--- config.mk ---
export PLATFORM = ihp-sg13g2
export DESIGN_NAME = convert_from_10
export DESIGN_NICKNAME = d
export VERILOG_FILES = /design/src/rtl/convert_from_10.sv
export SDC_FILE = /design/constraint.sdc
export NUM_CORES = 2
export LEC_CHECK = 0
export BUFFER_PORTS_ARGS = -buffer_cell sg13g2_buf_2
export CAP_MARGIN = 20
export CORE_MARGIN = 20
export CORE_UTILIZATION = 59
export DETAILED_ROUTE_END_ITERATION = 12
export GPL_TIMING_DRIVEN = 0
export PLACE_DENSITY = 0.81
export REMOVE_ABC_BUFFERS = 1
export SYNTH_ARGS = -nofsm -noshare
export SYNTH_HDL_FRONTEND = slang
export SYNTH_SLANG_ARGS = --single-unit
--- constraint.sdc ---
create_clock -name clk -period 4.01 [get_ports clk]
set_input_delay 0.2005 -clock clk [delete_from_list [all_inputs] [get_ports clk]]
set_output_delay 0.2005 -clock clk [all_outputs]
set_load 0.02 [all_outputs]
--- src/rtl/convert_from_10.sv ---
// Serial decimal-to-binary converter: accumulates acc = acc*10 + digit, MSD first.
// Optional macro CONV10_DIGIT_CHECK_EN rejects and flags digits above 9.
module convert_from_10 #(
  parameter int unsigned WIDTH      = 400,
  parameter int unsigned MAX_DIGITS = 120
) (
  input  logic             clk,
  input  logic             rst,
  input  logic             start,
  input  logic [3:0]       digit,
  input  logic             valid,
  input  logic             last,
  output logic [WIDTH-1:0] binary,
  output logic             busy,
  output logic             done,
  output logic             overflow,
  output logic [7:0]       count,
  output logic             bad_digit
);

  localparam int unsigned EXT_W = WIDTH + 4;
  localparam int unsigned CNT_W = 8;

  typedef enum logic {
    S_IDLE,
    S_ACCUM
  } state_t;

  state_t             state_q, state_d;
  logic [WIDTH-1:0]   binary_q, binary_d;
  logic [CNT_W-1:0]   count_q, count_d;
  logic               overflow_q, overflow_d;
  logic               bad_q, bad_d;
  logic               done_q, done_d;

  logic [EXT_W-1:0]   next_ext_c;
  logic [CNT_W-1:0]   count_inc_c;
  logic               digit_ok_c;
  logic               hit_max_c;

  // acc*10 as (acc<<3)+(acc<<1), kept 4 bits wider to expose carry-out
  assign next_ext_c  = (EXT_W'(binary_q) << 3) + (EXT_W'(binary_q) << 1) + EXT_W'(digit);
  assign count_inc_c = count_q + CNT_W'(1);

`ifdef CONV10_DIGIT_CHECK_EN
  assign digit_ok_c = (digit <= 4'd9);
`else
  assign digit_ok_c = 1'b1;
`endif

  // A rejected digit is not counted, so it can never reach the digit limit
  assign hit_max_c = digit_ok_c && (count_inc_c == CNT_W'(MAX_DIGITS));

  always_comb begin
    state_d    = state_q;
    binary_d   = binary_q;
    count_d    = count_q;
    overflow_d = overflow_q;
    bad_d      = bad_q;
    done_d     = 1'b0;
    case (state_q)
      S_IDLE: begin
        if (start) begin
          binary_d   = '0;
          count_d    = '0;
          overflow_d = 1'b0;
          bad_d      = 1'b0;
          state_d    = S_ACCUM;
        end
      end
      S_ACCUM: begin
        if (start) begin
          binary_d   = '0;
          count_d    = '0;
          overflow_d = 1'b0;
          bad_d      = 1'b0;
          state_d    = S_ACCUM;
        end else if (valid) begin
          if (digit_ok_c) begin
            binary_d   = next_ext_c[WIDTH-1:0];
            overflow_d = overflow_q | (next_ext_c[EXT_W-1:WIDTH] != 4'd0);
            count_d    = count_inc_c;
          end else begin
            bad_d = 1'b1;
          end
          if (last || hit_max_c) begin
            state_d = S_IDLE;
            done_d  = 1'b1;
          end
        end
      end
      default: state_d = S_IDLE;
    endcase
  end

  always_ff @(posedge clk) begin
    if (rst) begin
      state_q    <= S_IDLE;
      binary_q   <= '0;
      count_q    <= '0;
      overflow_q <= 1'b0;
      bad_q      <= 1'b0;
      done_q     <= 1'b0;
    end else begin
      state_q    <= state_d;
      binary_q   <= binary_d;
      count_q    <= count_d;
      overflow_q <= overflow_d;
      bad_q      <= bad_d;
      done_q     <= done_d;
    end
  end

  assign binary    = binary_q;
  assign busy      = (state_q == S_ACCUM);
  assign done      = done_q;
  assign overflow  = overflow_q;
  assign count     = count_q;
  assign bad_digit = bad_q;

endmodule
==> key figures <==
Drt
  • Final wirelength: slightly above 400000 um
  • WL Metal3: 172000 um
  • DRC: 0
  • ANT nets after route: 0
  • Via density: 6.87
  • WL/cell: 28.5 um
  • Top sig layer: Metal5
  • Vias: between 90000 and 100k
  • WL Metal2: 169000 um
  • DR pass1 iterations: 5
  • DR iter-0 viols: 10100
  • Metal4 WL post-DR: 61000 um

Yosys
  • Syn Inst Count: ~13000
  • Synth unique cells: 41
  • Synth Flop Type: dfrbpq_1
  • #FFs+latches synth: 411
  • Yosys warns: 1
  • Mapped cell area: 137000 sq um
  • Mapped Avg Cell Area: 10.8 sq um
  • Post-synthesis sequential area ratio: 14.7%

Pwr
  • Static Leak: 5680 nW
  • Sw Pwr: 1.81 mW
  • Combinational share of power: 3.6%
  • Clock Power Share: about two fifths
  • Worst VDD drop: 8.10 mV
  • Flop pwr share: 56.5%
  • Sw frac: 18.3%
  • Overall Power: 9.84 mW
  • Power per standard cell area: 64.7 nW/um^2
  • Internal power: 8.03 mW

Timing
  • Minimum clock period: 4370 ps
  • Max-slew headroom at the worst pin: about two thirds
  • Fin crit share: 109%
  • Slew Limit Fails: 0
  • Setup TNS: -7930 ps
  • RSZ-0062 raised after global routing: true
  • Hold WS: 126 ps
  • Hold Violations, Final: 0
  • Tightest Pin Transition: approximately 900 ps
  • Final setup fails: 53
  • Max-fanout violation count: 0
  • Fmax: 0.229 GHz
  • Min setup slack post-route: -363 ps
  • Clk_skew: 16.2 ps

Critical path
  • Crit path largest cell delay: 360 ps
  • R2R cell count: 37
  • Reg2reg end: binary[342]
  • Slowest CP cell: a221oi_1
  • Critical R2R Launch: binary[17]
  • Reg2reg setup slack: -360 ps
  • WS Path Type: reg2reg
  • Most used cell along the critical path: buf_1
  • Max FO, Critical Path: 8
  • Worst setup SP type: flip-flop
  • Crit path arrival time: 4580 ps
  • Critical Path End Type: flip-flop
  • Critical Path RT: 4220 ps

Job
  • Max cap viols: 0

Floorplanning
  • Tap cells: 0
  • Initial Util: 59.8%
  • # rows: 126
  • Die area: about 270000 sq um
  • Die height: roughly 520 um
  • DIE WIDTH: between 500 and 600 um
  • Core area: ~230000 sq um
  • IO Pins: approximately 420

Finish
  • Final instance area: 152000 sq um
  • Layout cell share with drive strength beyond 1: between 10 and 15%
  • Total Nets Final: 14200
  • Area growth from synthesis to layout: 11.0%
  • Post-route insts no fill: 14200
  • Final core utilization: about two thirds

Global routing
  • Grt total ovfl: 0
  • Total GRT Usage: 17.5%
  • Initial antenna violation count: 0
  • Pin count of the biggest net entering global routing: 9
  • Vias in the first global route: ~86000
  • Global-route wire length before repair: 587000 um

Clocking
  • H-tree levels: 3
  • Clk sink count: roughly 400
  • Clock tree root buffer cell: buf_16
  • Clk slew on worst S/H paths: 30 ps
  • CTS tree: done
  • Skew-Pair Late Insertion Delay: 340 ps
  • Total CTS buffers: 61
  • Maximum root-to-sink buffer count: 3

Placed design
  • Pre-CTS setup slack: -1960 ps
  • Hpwl dp: 303000 um
  • IO buf count: about 420
  • RePlAce Congestion: 0.539
  • Cells after DPL: 13200
  • Placed Area: 137000 sq um

Worst hold path
  • Hold Crit Start: digit[1]
  • Hold Path Sink: binary[1]
  • Min-Delay Path Class: in2reg
  • WHS Path Cells: 4

Run status
  • Failing checks: negative setup slack
  • Status: finished, violations left
## what timing repair did
item,4_1_cts,5_1_grt
resized for setup,650,557
hold buffers,4,0
pin swaps,337,377
hold endpoints to repair,3,0
setup endpoints to repair,216,125
setup buffers,656,406
## sequential cells by signal (all words and copies together), names as in the netlist
name	count
binary	400
count	8
done	1
overflow	1
busy	1
## layout make-up
type,count,area [sq um]
diodes,1,5.44
clock buffers,66,2990
fillers,11900,77300
inverters,521,2890
multi-input cells,10000,98900
flip-flops and latches,411,20300
tie cells,412,2990
repair buffers,2740,24200
## Yosys cell counts, types with 34 or more instances
| cell type | count | share of area (%) |
|---|---|---|
| nand2_1 | 1611 | 8.5 |
| o21ai_1 | 1442 | 9.5 |
| a21oi_1 | 1296 | 8.6 |
| nor2_1 | 1138 | 6.0 |
| buf_1 | 907 | 4.8 |
| xnor2_1 | 824 | 8.7 |
| inv_1 | 515 | 2.0 |
| nor3_1 | 442 | 2.9 |
| nand2b_1 | 433 | 2.9 |
| dfrbpq_1 | 411 | 15 |
| buf_2 | 399 | 2.6 |
| xor2_1 | 343 | 3.6 |
| nand3_1 | 320 | 2.1 |
| and2_1 | 306 | 2.0 |
| nor2b_1 | 305 | 2.0 |
| a21o_1 | 268 | 2.5 |
| buf_4 | 263 | 2.8 |
| or2_1 | 256 | 1.7 |
| a22oi_1 | 242 | 1.9 |
| a221oi_1 | 205 | 2.2 |
| or3_1 | 181 | 1.7 |
| buf_8 | 116 | 2.0 |
| and3_1 | 101 | 0.93 |
| nor4_1 | 77 | 0.61 |
| nand3b_1 | 73 | 0.68 |
| nand4_1 | 63 | 0.50 |
| and4_1 | 34 | 0.36 |
## cells by family (layout without fill, tap and decap cells)
| kind of cell | after synthesis | count (layout) | synth area share [%] |
|---|---|---|---|
| buf+inv | 2209 | 3327 | 14.4 |
| xor+xnor | 1167 | 1167 | 12.3 |
| flops | 411 | 411 | 14.7 |
| simple gates | 5386 | 5386 | 33.5 |
| compound gates | 3466 | 3466 | 24.8 |
| other cells | 2 | 413 | 0.0106 |
| mux | 25 | 25 | 0.331 |
## power groups by stage
stage,clock network [mW],registers (mW),logic [mW]
3_5_place_dp,0,5.61,0.325
3_3_place_gp,0,5.63,0.255
5_1_grt,4.08,5.56,0.389
2_1_floorplan,0,5.63,0.161
6_report,3.92,5.57,0.354
4_1_cts,3.91,5.56,0.334
## how the worst max path moves through the flow
stage / startpoint / to / cells past startpoint
final: binary[17] / binary[342] / 37
after detailed placement: binary[33] / overflow / 25
after global routing: binary[17] / binary[342] / 37
after CTS: binary[81] / overflow / 28
after floorplan: busy / binary[388] / 4
after global placement: valid / binary[330] / 4
## layer usage
layer / GRT usage, % / vias up
Metal5: 0.100 / -
Metal4: 3.15 / 330
Metal3: 27.3 / 8673
Metal2: 41.2 / 43700
Metal1: - / 44900
## critical path: cells and delay by family, from the launching register on
kind,cells,cell delay (ps)
flip-flops,1,230
AO/OA/AOI/OAI,12,1700
XOR/XNOR,1,90
AND/OR/NAND/NOR,4,550
buffers and inverters,20,1660
## cell usage in the layout, fill, tap and decap left out, types with 343 or more instances in the layout
master,instances
xnor2_1,824
buf_2,793
nand2b_1,425
o21ai_1,1442
xor2_1,343
inv_1,498
nand2_1,1569
nor2_1,1083
tiehi,411
buf_1,1707
a21oi_1,1216
nor3_1,413
(Power assumes the default switching activity.)
